===== src/rtl/noc_pe_endpoint.sv =====
// Processing-element endpoint on a 2D mesh NoC: a TX FIFO feeds the switch PE port,
// and an RX FIFO collects correctly addressed payloads, counting drops and misroutes.
module noc_pe_endpoint #(
    parameter int X           = 2,
    parameter int Y           = 2,
    parameter int data_width  = 32,
    parameter int x_size      = 1,
    parameter int y_size      = 1,
    parameter int total_width = x_size + y_size + data_width,
    parameter int x_coord     = 0,
    parameter int y_coord     = 0,
    parameter int TX_DEPTH    = 4,
    parameter int RX_DEPTH    = 4
) (
    input  logic                   clk,
    input  logic                   rstn,
    input  logic                   i_valid_tx,
    input  logic [data_width-1:0]  i_data_tx,
    input  logic [x_size-1:0]      i_dest_x,
    input  logic [y_size-1:0]      i_dest_y,
    output logic                   o_ready_tx,
    output logic                   o_valid_noc,
    output logic [total_width-1:0] o_data_noc,
    input  logic                   i_ready_noc,
    input  logic                   i_valid_noc,
    input  logic [total_width-1:0] i_data_noc,
    output logic                   o_valid_rx,
    output logic [data_width-1:0]  o_data_rx,
    input  logic                   i_ready_rx,
    output logic [7:0]             o_drop_cnt,
    output logic [7:0]             o_misroute_cnt
);
    localparam int TX_AW = $clog2(TX_DEPTH);
    localparam int RX_AW = $clog2(RX_DEPTH);
    // An endpoint placed outside the mesh can never be a legal destination.
    localparam bit COORD_OK = (x_coord < X) && (y_coord < Y);

    logic [total_width-1:0] tx_mem_q [TX_DEPTH];
    logic [data_width-1:0]  rx_mem_q [RX_DEPTH];
    logic [TX_AW:0]         tx_wr_q, tx_rd_q;
    logic [RX_AW:0]         rx_wr_q, rx_rd_q;
    logic                   ready_en_q;
    logic [7:0]             drop_cnt_q, misroute_cnt_q;

    logic tx_full, tx_empty, tx_push, tx_pop;
    logic rx_full, rx_empty, rx_push, rx_pop;
    logic addr_ok, drop, misroute;
    logic [x_size-1:0] hdr_x;
    logic [y_size-1:0] hdr_y;

    // TX side
    assign tx_full  = (tx_wr_q[TX_AW] != tx_rd_q[TX_AW]) &&
                      (tx_wr_q[TX_AW-1:0] == tx_rd_q[TX_AW-1:0]);
    assign tx_empty = (tx_wr_q == tx_rd_q);
    assign o_ready_tx  = ready_en_q & ~tx_full;
    assign o_valid_noc = ~tx_empty;
    assign o_data_noc  = tx_mem_q[tx_rd_q[TX_AW-1:0]];
    assign tx_push = i_valid_tx & o_ready_tx;
    assign tx_pop  = o_valid_noc & i_ready_noc;

    // RX side: header check, then push unless full with no pop this cycle
    assign hdr_x    = i_data_noc[data_width+x_size-1:data_width];
    assign hdr_y    = i_data_noc[total_width-1:data_width+x_size];
    assign addr_ok  = COORD_OK && (hdr_x == x_size'(x_coord)) && (hdr_y == y_size'(y_coord));
    assign rx_full  = (rx_wr_q[RX_AW] != rx_rd_q[RX_AW]) &&
                      (rx_wr_q[RX_AW-1:0] == rx_rd_q[RX_AW-1:0]);
    assign rx_empty = (rx_wr_q == rx_rd_q);
    assign o_valid_rx = ~rx_empty;
    assign o_data_rx  = rx_mem_q[rx_rd_q[RX_AW-1:0]];
    assign rx_pop   = o_valid_rx & i_ready_rx;
    assign rx_push  = i_valid_noc & addr_ok & (~rx_full | rx_pop);
    assign drop     = i_valid_noc & addr_ok & rx_full & ~rx_pop;
    assign misroute = i_valid_noc & ~addr_ok;

    assign o_drop_cnt     = drop_cnt_q;
    assign o_misroute_cnt = misroute_cnt_q;

    always_ff @(posedge clk or negedge rstn) begin
        if (!rstn) begin
            tx_wr_q        <= '0;
            tx_rd_q        <= '0;
            rx_wr_q        <= '0;
            rx_rd_q        <= '0;
            ready_en_q     <= 1'b0;
            drop_cnt_q     <= '0;
            misroute_cnt_q <= '0;
        end else begin
            ready_en_q <= 1'b1;
            if (tx_push) tx_wr_q <= tx_wr_q + 1'b1;
            if (tx_pop)  tx_rd_q <= tx_rd_q + 1'b1;
            if (rx_push) rx_wr_q <= rx_wr_q + 1'b1;
            if (rx_pop)  rx_rd_q <= rx_rd_q + 1'b1;
            if (drop && drop_cnt_q != 8'hFF)         drop_cnt_q     <= drop_cnt_q + 8'd1;
            if (misroute && misroute_cnt_q != 8'hFF) misroute_cnt_q <= misroute_cnt_q + 8'd1;
        end
    end

    // Storage is deliberately unreset; data outputs are meaningless while valid is low.
    always_ff @(posedge clk) begin
        if (tx_push) tx_mem_q[tx_wr_q[TX_AW-1:0]] <= {i_dest_y, i_dest_x, i_data_tx};
        if (rx_push) rx_mem_q[rx_wr_q[RX_AW-1:0]] <= i_data_noc[data_width-1:0];
    end
endmodule


===== config.mk =====
export PLATFORM = asap7
export DESIGN_NAME = noc_pe_endpoint
export DESIGN_NICKNAME = d
export VERILOG_FILES = /design/src/rtl/noc_pe_endpoint.sv
export SDC_FILE = /design/constraint.sdc
export NUM_CORES = 1
export LEC_CHECK = 0
export BUFFER_PORTS_ARGS = -buffer_cell BUFx2_ASAP7_75t_R
export CAP_MARGIN = 20
export CORE_MARGIN = 1.2
export CORE_UTILIZATION = 55
export CORNER = WC
export DETAILED_ROUTE_END_ITERATION = 6
export GPL_TIMING_DRIVEN = 0
export PLACE_DENSITY_LB_ADDON = 0.1
export SLEW_MARGIN = 20
export SYNTH_ARGS = -nofsm -noshare
export SYNTH_HDL_FRONTEND = slang
export SYNTH_SLANG_ARGS = --single-unit

===== constraint.sdc =====
# times in ps, capacitances in fF
create_clock -name clk -period 1187 [get_ports clk]
set_clock_uncertainty 20 [all_clocks]
set_input_delay 59.35 -clock clk [delete_from_list [all_inputs] [get_ports clk]]
set_output_delay 59.35 -clock clk [all_outputs]
set_load 1 [all_outputs]

Word level (Yosys, flattened, before mapping)
Memories as Yosys holds them, arrays and structs flattened.
Cells that the tools add are included.
- bits in registers: 29
- memory bits (writable): 264
- input bits: 74
- output and inout bits: 85
- logic and storage cells: 50
- memories: 2
- $add $sub $neg: 6
- equal/unequal tests: 8
- mux-type cells: 4
- bitwise operators: 18
- reductions and logical operators: 5
- memory list (name ; words ; width ; read ports ; clocked after memory_dff ; wr ports ; line ; text):
    tx_mem_q ; 4 ; 34 ; 1 ; 0 ; 1 ; 38 ; logic [total_width-1:0] tx_mem_q [TX_DEPTH];
    rx_mem_q ; 4 ; 32 ; 1 ; 0 ; 1 ; 39 ; logic [data_width-1:0] rx_mem_q [RX_DEPTH];
- operator list (operator ; count):
    $add 8x1->8 const B ; 2
    $ne 8x8->1 const B ; 2
    $add 3x1->3 const B ; 4
    $and 1x1->1 ; 9
    $not 1->1 ; 8
    $eq 3x3->1 ; 2
    $logic_and 1x1->1 ; 5
    $eq 2x2->1 ; 2
    $mux 1 ; 4
    $ne 1x1->1 ; 2
    $or 1x1->1 ; 1

Longest topological paths before layout
Gate-level depths: netlist of run 1.
- depth in word-level cells: 7
- depth in mapped cells: 8

Least setup slack after synthesis of run 1
No wires, ideal clock.
- path kind: register to register
- start: register rx_rd_q[0]
- end: register drop_cnt_q[0], in the netlist o_drop_cnt[0]
- library setup time: 34.1 ps
- arrival: 408.7 ps
- data required time: 1132.9 ps
- slack: 724.3 ps
- stages on the path, launching flop included: 8
- clock period less this slack: 462.7 ps
- cells stage by stage: DFFASRHQNx1 > XOR2x2 > OR4x1 > BUFx3 > BUFx3 > BUFx3 > NOR2x1 > OA21x2
- word-level cells in the longest chain between the ends: 6
- ends and longest elaborated chain (item ; line ; text):
    from (decl) ; 41 ; logic [RX_AW:0] rx_wr_q, rx_rd_q;
    from (signal assigned) ; 92 ; if (rx_pop) rx_rd_q <= rx_rd_q + 1'b1;
    $eq 3x3->1 ; 67 ; assign rx_empty = (rx_wr_q == rx_rd_q);
    $not 1->1 ; 68 ; assign o_valid_rx = ~rx_empty;
    $and 1x1->1 ; 70 ; assign rx_pop = o_valid_rx & i_ready_rx;
    $not 1->1 ; 72 ; assign drop = i_valid_noc & addr_ok & rx_full & ~rx_pop;
    $and 1x1->1 (*) ; 72 ;
    $logic_and 1x1->1 (*) ; 93 ; if (drop && drop_cnt_q != 8'hFF) drop_cnt_q <= drop_cnt_q + 8'd1;
    to (signal assigned) ; 93 ;
    to (decl) ; 43 ; logic [7:0] drop_cnt_q, misroute_cnt_q;
Every way passes the cells marked *; elsewhere a longest branch is shown, timed or not.
A chain may end at the register's enable or synchronous reset.

Worst setup path in the final report of run 1
- start: register rx_rd_q[1]
- end: output port o_data_rx[29]
- word-level cells in the longest chain between the ends: 1
- ends and longest elaborated chain (item ; line ; text):
    $mem_v2 4x32 ; n/a ;
    to (decl) ; 28 ; output logic [data_width-1:0] o_data_rx,
Every way passes these cells.

==> run metrics, run 1 <==
R2R Setup Slk 659 ps; Max IR drop VDD 1.73 mV; CP Data Arrival Time 541 ps; Yosys warning count 1; Root Driver BUFx4; GR Layer Usage M3 25.4%; initial core utilization 55.9%; CTS tree done; routed length per instance 2.23 µm; I/O pins 159; ratio of cells with drive above 1 in the final layout 35.9%; Clock Sinks 293; # rows 70; synthesis-to-finish area growth 20.6%; RSZ-0062 raised after global routing no; depth of the most critical reg-to-reg path 8; gr busiest metal M2; syn_area_per_cell 0.124 µm²; CTS Buffer Depth 3; Max H-tree Level 2; adder-cell share of the synthesized area 0%; Compound-Gate Fraction of Synth Area 26.4%; Vias per Instance 7.32; final setup fails 0; first-pass GRT wire length 7640 µm; Post-CTS Setup Bufs 0; Setup Crit Path Kind reg -> out; Resized Gates After CTS 0; fin crit share 52.3%; TNS Setup 0 ps; leakage power 2.70 µW; Period minus WS final 621 ps; Max-Cap Viols 0; reg-to-reg startpoint rx_rd_q[0]; worst skew pair latency 142 ps; synthesized cell area 201 µm²; xor-xnor portion of the synthesized cell area 2.01%; filler cell count 1981; Max transition margin 35.1%; remaining antenna violation count after routing 0; Vias 16337; fin nets 2141; worst-path fanout max 10; Hold Path Class in -> reg; simple-gate share of the synthesized area 17.8%; Seq/Total Area, Yosys 43.7%; vias in the first global route 14948; max-slew violations 0; GR Layer Usage M4 3.12%; Routed WL 4980 µm; Distinct cells, synth 28; main combinational cell family by area after synthesis compound AO/OA/AOI/OAI gates; FF/Latch Area 88.0 µm²; clk slew on worst S/H paths 23 ps; largest net degree at the start of global routing 30; Final Util 67.4%; port buffer count 157; flops & latches, synth 293; Slew @ Worst Pin 208 ps; Hold Path Cell Cnt 5; Tot GR Track Use 12.7%; CP endpoint kind output pin; FMAX 1610 MHz; hold_sp i_data_tx[13]; die area 464 µm²; Multi-input gate area 92.8 µm²; Iteration-0 DRC Markers 313; post-DP HPWL 3310 µm; M2 Usage GRT 30.9%; Core ar. 360 µm²; chip width 21.5 µm; required time of the critical path 1108 ps; n_diodes 0; Mapped Cells 1623; Hold Violations, Final 0; die extent in y 21.5 µm; grt total ovfl 0; DRC 0; drt first pass iters 4; status finished, final reports clean; GPL Wtd Cong 0.570; Worst setup SP type flop; Worst setup startpoint rx_rd_q[1]; CTS buffer count 37; Cell Pwr Density 5560 nW/µm²
[metrics by stage]
step / total power, µW / instances / cell area (µm²) / hold WS (ps) / setup slack, ps
6_report: 1350 / 2232 / 243 / 7.80 / 566
5_1_grt: 1400 / 2232 / 243 / 0.00368 / 540
4_1_cts: 1350 / 2228 / 242 / 2.21 / 560
3_5_place_dp: 1150 / 1949 / 218 / 72.5 / 675
3_3_place_gp: 1140 / 1949 / 218 / 68.9 / 677
2_1_floorplan: 1000 / 1652 / 203 / 11.1 / 724
[final timing paths]
| path | to |
|---|---|
| max | o_data_rx[29] |
| min | tx_mem_q[0][13] |
| max reg2reg | rx_mem_q[1][17] |
| min reg2reg | o_misroute_cnt[7] |
| max in group asynchronous | o_misroute_cnt[5] |
| min in group asynchronous | rx_rd_q[1] |
[power breakdown]
group | leakage (µW) | internal [µW] | switching, µW | total [µW]
Clock | 0.153 | 101 | 81.3 | 183
Combinational | 1.67 | 345 | 318 | 665
Sequential | 0.877 | 437 | 63.8 | 502
Total | 2.70 | 883 | 463 | 1350
[cells in the mapped netlist]
master | number | area (µm²)
NAND2x1 | 72 | 6.30
AOI22x1 | 1 | 0.146
AO21x1 | 331 | 29.0
AO31x2 | 1 | 0.233
OR3x1 | 43 | 3.76
BUFx2 | 121 | 8.82
INVx1 | 230 | 10.1
NOR2x1 | 76 | 6.65
AND3x1 | 103 | 9.01
AOI21x1 | 67 | 7.81
BUFx6f | 1 | 0.146
NOR3x1 | 3 | 0.481
XOR2x2 | 7 | 1.12
TIEHIx1 | 1 | 0.0437
OA31x2 | 1 | 0.219
OR4x1 | 44 | 4.49
BUFx3 | 16 | 1.40
OAI21x1 | 1 | 0.117
AND2x2 | 3 | 0.262
OA211x2 | 66 | 7.70
XNOR2x1 | 2 | 0.350
AND4x1 | 41 | 4.18
OR5x1 | 3 | 0.350
XNOR2x2 | 16 | 2.57
OA21x2 | 77 | 7.86
DFFHQNx1 | 264 | 77.0
DFFASRHQNx1 | 29 | 11.0
OR2x2 | 3 | 0.262
[flip-flops by register name (all words and copies together) (netlist names)]
name / cells
tx_mem_q: 136
rx_mem_q: 128
o_drop_cnt: 8
o_misroute_cnt: 8
rx_rd_q: 3
rx_wr_q: 3
tx_rd_q: 3
tx_wr_q: 3
ready_en_q: 1
[layer usage]
| layer | vias to the layer above | routed length, µm |
|---|---|---|
| M7 | - | 0 |
| M6 | 0 | 0 |
| M5 | 2 | 131 |
| M4 | 150 | 628 |
| M3 | 1167 | 2320 |
| M2 | 8698 | 1890 |
| M1 | 6320 | - |
[area by class of cell]
type,count,area share (%)
Buffer,138,4.27
Clock buffer,61,3.48
Clock inverter,3,0.0901
Inverter,230,4.14
Multi-Input combinational cell,961,38.2
Sequential cell,293,36.2
Tap cell,140,1.68
Tie cell,30,0.541
Timing Repair Buffer,376,11.3
[worst max-delay path, stage by stage (launching register included)]
cell and delay [ps]:
DFFASRHQNx1 81, BUFx3 36, BUFx2 49, BUFx2 77, NAND2x1 22, OA211x2 57, AO21x1 41, BUFx2 35
[what timing repair did]
item | 4_1_cts | 5_1_grt
hold buffers | 215 | 4
endpoints found under the setup margin | 0 | 0
endpoints found under the hold margin | 305 | 4
[kinds of logic (layout without fill, tap and decap cells)]
group / after synthesis / in the layout
other: 1 / 30
and+or+nand+nor: 391 / 391
DFF: 293 / 293
xor gates and xnor gates: 25 / 25
AOI/OAI and AO/OA: 545 / 545
buffers and inverters: 368 / 808
[cell usage in the layout, fill, tap and decap left out]
cell	count
NOR3x1	3
DFFASRHQNx1	29
AND2x2	3
OA211x2	66
INVx1	230
INVx3	3
BUFx6f	1
BUFx10	1
OR4x1	44
OAI21x1	1
AND3x1	103
AO21x1	331
XNOR2x1	2
DFFHQNx1	264
NOR2x1	76
BUFx8	34
OR5x1	3
XOR2x2	7
TIEHIx1	30
BUFx3	16
OR2x2	3
AND4x1	41
AOI22x1	1
BUFx4	5
OA21x2	77
NAND2x1	72
XNOR2x2	16
OA31x2	1
BUFx2	512
AOI21x1	67
OR3x1	43
AO31x2	1
BUFx4f	6
No activity file was read; power rests on OpenSTA's default activity.
==> inputs of run 2 (changes only) <==
--- a/config.mk
+++ b/config.mk
@@ -8,7 +8,7 @@
 export BUFFER_PORTS_ARGS = -buffer_cell BUFx2_ASAP7_75t_R
 export CAP_MARGIN = 20
 export CORE_MARGIN = 1.2
-export CORE_UTILIZATION = 55
+export CORE_UTILIZATION = 54
 export CORNER = WC
 export DETAILED_ROUTE_END_ITERATION = 6
 export GPL_TIMING_DRIVEN = 0
==> constraint.sdc (replaced) <==
# times in ps, capacitances in fF
create_clock -name clk -period 560 [get_ports clk]
set_clock_uncertainty 20 [all_clocks]
set_input_delay 28 -clock clk [delete_from_list [all_inputs] [get_ports clk]]
set_output_delay 28 -clock clk [all_outputs]
set_load 1 [all_outputs]
==> run metrics, run 2 (same netlist as run 1, synthesis figures left out) <==
status finished, final reports clean; Core ar. 363 µm² (+0.85%); Worst setup startpoint tx_rd_q[0]; Slew @ Worst Pin 200 ps (-7.56 ps); Worst setup SP type flop; chip width 21.7 µm (+0.82%); CTS Buffer Depth 3 (unchanged); synthesis-to-finish area growth 26.1%; max-slew violations 0 (unchanged); routed length per instance 2.16 µm (-2.9%); CP Data Arrival Time 640 ps (+99 ps); die extent in y 21.7 µm (+0.82%); Max transition margin 37.4% (+2.4 points); commonest non-fill, non-tap cell in the layout BUFx2; required time of the critical path 658 ps (-449 ps); worst-path fanout max 10 (unchanged); RSZ-0062 raised after global routing no; worst skew pair latency 141 ps (about the same); filler cell count 1925 (-2.8%); Period minus WS final 542 ps; Multi-input gate area 92.8 µm² (unchanged); I/O pins 159 (unchanged); largest net degree at the start of global routing 30 (unchanged); Setup Crit Path Kind reg -> reg; first-pass GRT wire length 7930 µm (+3.8%); remaining antenna violation count after routing 0 (unchanged); # rows 70 (unchanged); ratio of cells with drive above 1 in the final layout 40.1% (+4.2 points); port buffer count 157 (unchanged); Vias 16898 (+3.4%); fin crit share 96.7%; WL M2 1960 µm (+3.5%); CP max stage delay 91 ps (+10 ps); drt first pass iters 4 (unchanged); DRC 0 (unchanged); CP bufs+invs 5 (+1); grt total ovfl 0 (unchanged); DR WL M3 2410 µm (+3.7%); Final Util 69.9% (+2.5 points); switch share 34.3% (about the same); Clock Sinks 293 (unchanged); Hold Violations, Final 0 (unchanged); Internal Pwr Total 1900 µW (+120%); hold_sp i_data_tx[18]; GPL Wtd Cong 0.556 (-2.5%); CP endpoint kind flop; max FFs per register 136 (unchanged); CTS buffer count 37 (unchanged); Cell Chain, Critical Path BUFx4f, XOR2x2, OA31x2, BUFx2, BUFx3, AND3x1, BUFx2, AO21x1, BUFx2; Comb power frac 50.5% (+1.2 points); FF/Latch Area 88.0 µm² (unchanged); Crit path max-delay family buffers and inverters; Reg power frac 36.6% (-0.6 points); Routed WL 5140 µm (+3.3%); leakage power 2.89 µW (+7.4%); switching power of the nets 995 µW (+110%); M4 wire len 622 µm (-0.96%); vias in the first global route 15683 (+4.9%); Vias per Instance 7.11 (-2.8%); Max H-tree Level 2 (unchanged); Cell Pwr Density 11400 nW/µm² (+110%); Root Driver BUFx4; Iteration-0 DRC Markers 329 (+5.1%); CTS tree done; final setup fails 0 (unchanged); commonest cells after routing, fill and taps aside BUFx2, AO21x1, DFFHQNx1, INVx1, AND3x1; die area 471 µm² (+1.6%); clock network power share 12.8% (-0.8 points); Max-Cap Viols 0 (unchanged); FMAX 1850 MHz; Hold Slack 7.76 ps (-0.0393 ps); initial core utilization 55.4% (-0.47 points); Crit-path slowest cell DFFASRHQNx1; reg-to-reg startpoint tx_rd_q[0]; clk slew on worst S/H paths 22 ps (about the same); Hold Path Class in -> reg; fin nets 2286 (+6.8%); Max IR drop VDD 3.30 mV (+90%); n_diodes 0 (unchanged); post-DP HPWL 3350 µm (+1.3%); Tot GR Track Use 12.7% (+0.034 points); most used cell along the critical path BUFx2
-- run 2: changes by cell type in the layout (fill, tap and decap cells not counted) --
cell     delta
BUFx3       +4
BUFx4f      +7
BUFx6f      +5
BUFx8       -2
BUFx12f     +1
BUFx10      -1
BUFx2     +131
INVx1       -1
-- run 2: path summary, 6_finish.rpt --
path	depth (start not counted)	slack [ps]	end
max	9	18	tx_mem_q[0][22]
min	6	8	tx_mem_q[1][18]
max reg2reg	9	18	tx_mem_q[0][22]
min reg2reg	1	69	o_misroute_cnt[7]
max in group asynchronous	6	446	rx_wr_q[2]
min in group asynchronous	6	20	o_drop_cnt[7]
-- run 2: timing repair --
item,4_1_cts,5_1_grt
setup buffers,1,0
hold buffers,351,12
gates cloned,0,0
hold endpoints to repair,309,12
resized for setup,20,21
setup endpoints to repair,66,66
-- run 2: area by class of cell --
cell class                 instances  share of cell area [%]
multi-input combinational        961                    36.6
sequential                       293                    34.7
timing repair buffer             521                    15.0
buffer                           138                    4.46
inverter                         230                    3.97
clock buffer                      61                    3.18
tap                              140                    1.61
tie                               30                   0.517
clock inverter                     2                  0.0574
-- run 2: worst reg2reg max path: cells and delay by family (launching register included) --
family | cells | stage delay (ps)
compound gates | 2 | 84
xor+xnor | 1 | 61
buf+inv | 5 | 217
flops | 1 | 91
simple gates | 1 | 48
-- run 2: layer usage --
layer | up-vias | GRT usage (%) | part of all wire (%)
M2 | 8932 | 30.9 | 38
M6 | 0 | 0 | 0
M7 | - | 0 | 0
M1 | 6609 | - | -
M4 | 159 | 3.26 | 12
M3 | 1198 | 25.3 | 47
M5 | 0 | 2.51 | 2.9
-- run 2: power groups by stage --
stage                     sequential [µW]  clock (µW)  combinational [µW]
after global placement               1080           0                1330
after global routing                 1080         391                1530
final                                1060         372                1470
after floorplan                      1070           0                1050
after CTS                            1060         373                1440
after detailed placement             1080           0                1340
-- run 2: metrics by stage --
step | power (µW) | setup TNS [ps] | area [µm²] | setup WS, ps | std cells
after floorplan | 2120 | 0 | 203 | 97.3 | 1652
after detailed placement | 2430 | 0 | 218 | 51.8 | 1949
after global placement | 2410 | 0 | 218 | 53.7 | 1949
final | 2900 | 0 | 254 | 18.5 | 2376
after global routing | 3000 | 0 | 254 | 2.12 | 2376
after CTS | 2880 | -1.58 | 252 | -1.58 | 2364
==> inputs of run 3 (changes only) <==
==> constraint.sdc (replaced) <==
# times in ps, capacitances in fF
create_clock -name clk -period 460 [get_ports clk]
set_clock_uncertainty 20 [all_clocks]
set_input_delay 23 -clock clk [delete_from_list [all_inputs] [get_ports clk]]
set_output_delay 23 -clock clk [all_outputs]
set_load 1 [all_outputs]
==> run metrics, run 3 (same netlist as run 1, synthesis figures left out) <==
status complete, but fails checks; failing checks negative setup slack; clk slew on worst S/H paths 24 ps (+2 ps); Period minus WS final 523 ps (-18.5 ps); Routed WL 5440 µm (+5.7%); worst-path fanout max 6 (-4); CTS buffer count 37 (unchanged); commonest cells after routing, fill and taps aside BUFx2, AO21x1, DFFHQNx1, INVx1, AND3x1; FMAX 1910 MHz (+3.5%); synthesis-to-finish area growth 32.4%; Cell Pwr Density 14100 nW/µm² (+23%); Max H-tree Level 2 (unchanged); RSZ-0062 raised after global routing yes; WL M2 2000 µm (+2.0%); final worst-path setup slack -63.0 ps (-81.5 ps); post-DP HPWL 3360 µm (+0.45%); Reg power frac 34.5% (-2.1 points); max FFs per register 136 (unchanged); chip width 21.7 µm (unchanged); Tot GR Track Use 13.2% (+0.45 points); CTS Buffer Depth 3 (unchanged); fin crit share 114% (+17 points); Max IR drop VDD 5.19 mV (+57%); GR Layer Usage M4 3.75% (+0.49 points); TNS Setup -11005 ps (-11005 ps); Hold Slack 7.42 ps (-0.344 ps); I/O pins 159 (unchanged); Worst setup SP type flop; n_diodes 0 (unchanged); M4 wire len 757 µm (+22%); Internal Pwr Total 2490 µW (+31%); Multi-input gate area 93.4 µm² (+0.66%); CTS tree done; GPL Wtd Cong 0.554 (-0.45%); Comb power frac 52.6% (+2.1 points); required time of the critical path 545 ps (-113 ps); first-pass GRT wire length 8190 µm (+3.4%); Max transition margin 36.5% (-0.90 points); largest net degree at the start of global routing 30 (unchanged); Vias 17429 (+3.1%); Iteration-0 DRC Markers 314 (-4.6%); vias in the first global route 15739 (+0.36%); Final Util 73.4% (+3.5 points); worst skew pair latency 142 ps (about the same); remaining antenna violation count after routing 0 (unchanged); Root Driver BUFx4; die extent in y 21.7 µm (unchanged); fin nets 2275 (-0.48%); grt total ovfl 0 (unchanged); Hold Path Class in -> reg; switch share 33.6% (-0.75 points); FF/Latch Area 88.0 µm² (unchanged); commonest non-fill, non-tap cell in the layout BUFx2; M2 Usage GRT 31.9% (+0.93 points); Hold Violations, Final 0 (unchanged); CP endpoint kind flop; CP Data Arrival Time 608 ps (-32 ps); drt first pass iters 5 (+1); filler cell count 1785 (-7.3%); clock network power share 12.9% (about the same); initial core utilization 55.4% (unchanged); GR Layer Usage M3 26.1% (+0.77 points); ratio of cells with drive above 1 in the final layout 40.3% (+0.17 points); DR WL M3 2550 µm (+5.8%); final setup fails 297 (+297); routed length per instance 2.30 µm (+6.0%); Core ar. 363 µm² (unchanged); Cell Area, Placed 218 µm² (about the same); die area 471 µm² (unchanged); leakage power 3.33 µW (+15%); setup slack after placement -41.4 ps (-93.3 ps); port buffer count 157 (unchanged); Max-Cap Viols 0 (unchanged); Finished Cell Area 267 µm² (+5.0%); Clock Sinks 293 (unchanged); Slew @ Worst Pin 203 ps (+2.90 ps); max-slew violations 0 (unchanged); switching power of the nets 1260 µW (+27%); Vias per Instance 7.36 (+3.4%); Setup Crit Path Kind reg -> reg; # rows 70 (unchanged); gr busiest metal M2; DRC 0 (unchanged)
-- run 3: repair_timing --
action,in CTS,in global routing
gates resized for setup,253,79
hold buffers,293,8
pin swaps,15,28
setup buffers,14,16
endpoints found under the setup margin,302,333
hold endpoints to repair,311,14
cloned,14,11
-- run 3: path summary, 6_finish.rpt --
check | from | to | slack, ps | cells past startpoint
max | rx_rd_q[0] | o_drop_cnt[1] | -63 | 8
min | i_data_noc[15] | rx_mem_q[2][15] | 7 | 6
max reg2reg | rx_rd_q[0] | o_drop_cnt[1] | -63 | 8
min reg2reg | o_misroute_cnt[7] | o_misroute_cnt[7] | 70 | 1
max in group asynchronous | rstn | rx_wr_q[0] | 348 | 6
min in group asynchronous | rstn | o_misroute_cnt[7] | 16 | 6
-- run 3: cell type report --
type | count | share of cell area (%)
plain buffers | 136 | 7.12
clock inverters | 1 | 0.0273
tie cells | 30 | 0.492
well taps | 140 | 1.53
repair buffers | 512 | 15.6
clock buffers | 66 | 3.37
flip-flops and latches | 293 | 33.0
multi-input cells | 961 | 35.1
inverters | 230 | 3.79
-- run 3: through the flow --
stage	instances	power, µW
2_1_floorplan	1652	2580
3_3_place_gp	1949	2940
3_5_place_dp	1949	2950
4_1_cts	2335	3670
5_1_grt	2369	3870
6_report	2369	3760
-- run 3: critical path, cell delays in order (launching register included) --
cell and delay [ps]:
DFFASRHQNx1 107, BUFx3 49, XOR2x2 47, OR4x1 70, BUFx3 36, BUFx6f 31, BUFx12f 30, OR4x1 71
XNOR2x1 22
-- run 3: power groups by stage --
stage / Clock (µW) / Sequential (µW) / Combinational (µW)
finish: 486 / 1290 / 1970
global route: 507 / 1310 / 2060
CTS: 487 / 1290 / 1890
detailed placement: 0 / 1320 / 1640
global placement: 0 / 1310 / 1630
floorplan: 0 / 1300 / 1280
-- run 3: per-layer routing --
layer  part of all wire (%)  vias up
M6                        0        0
M3                       47     1411
M1                        -     6589
M2                       37     9276
M7                        0        -
M4                       14      153
M5                      2.4        0
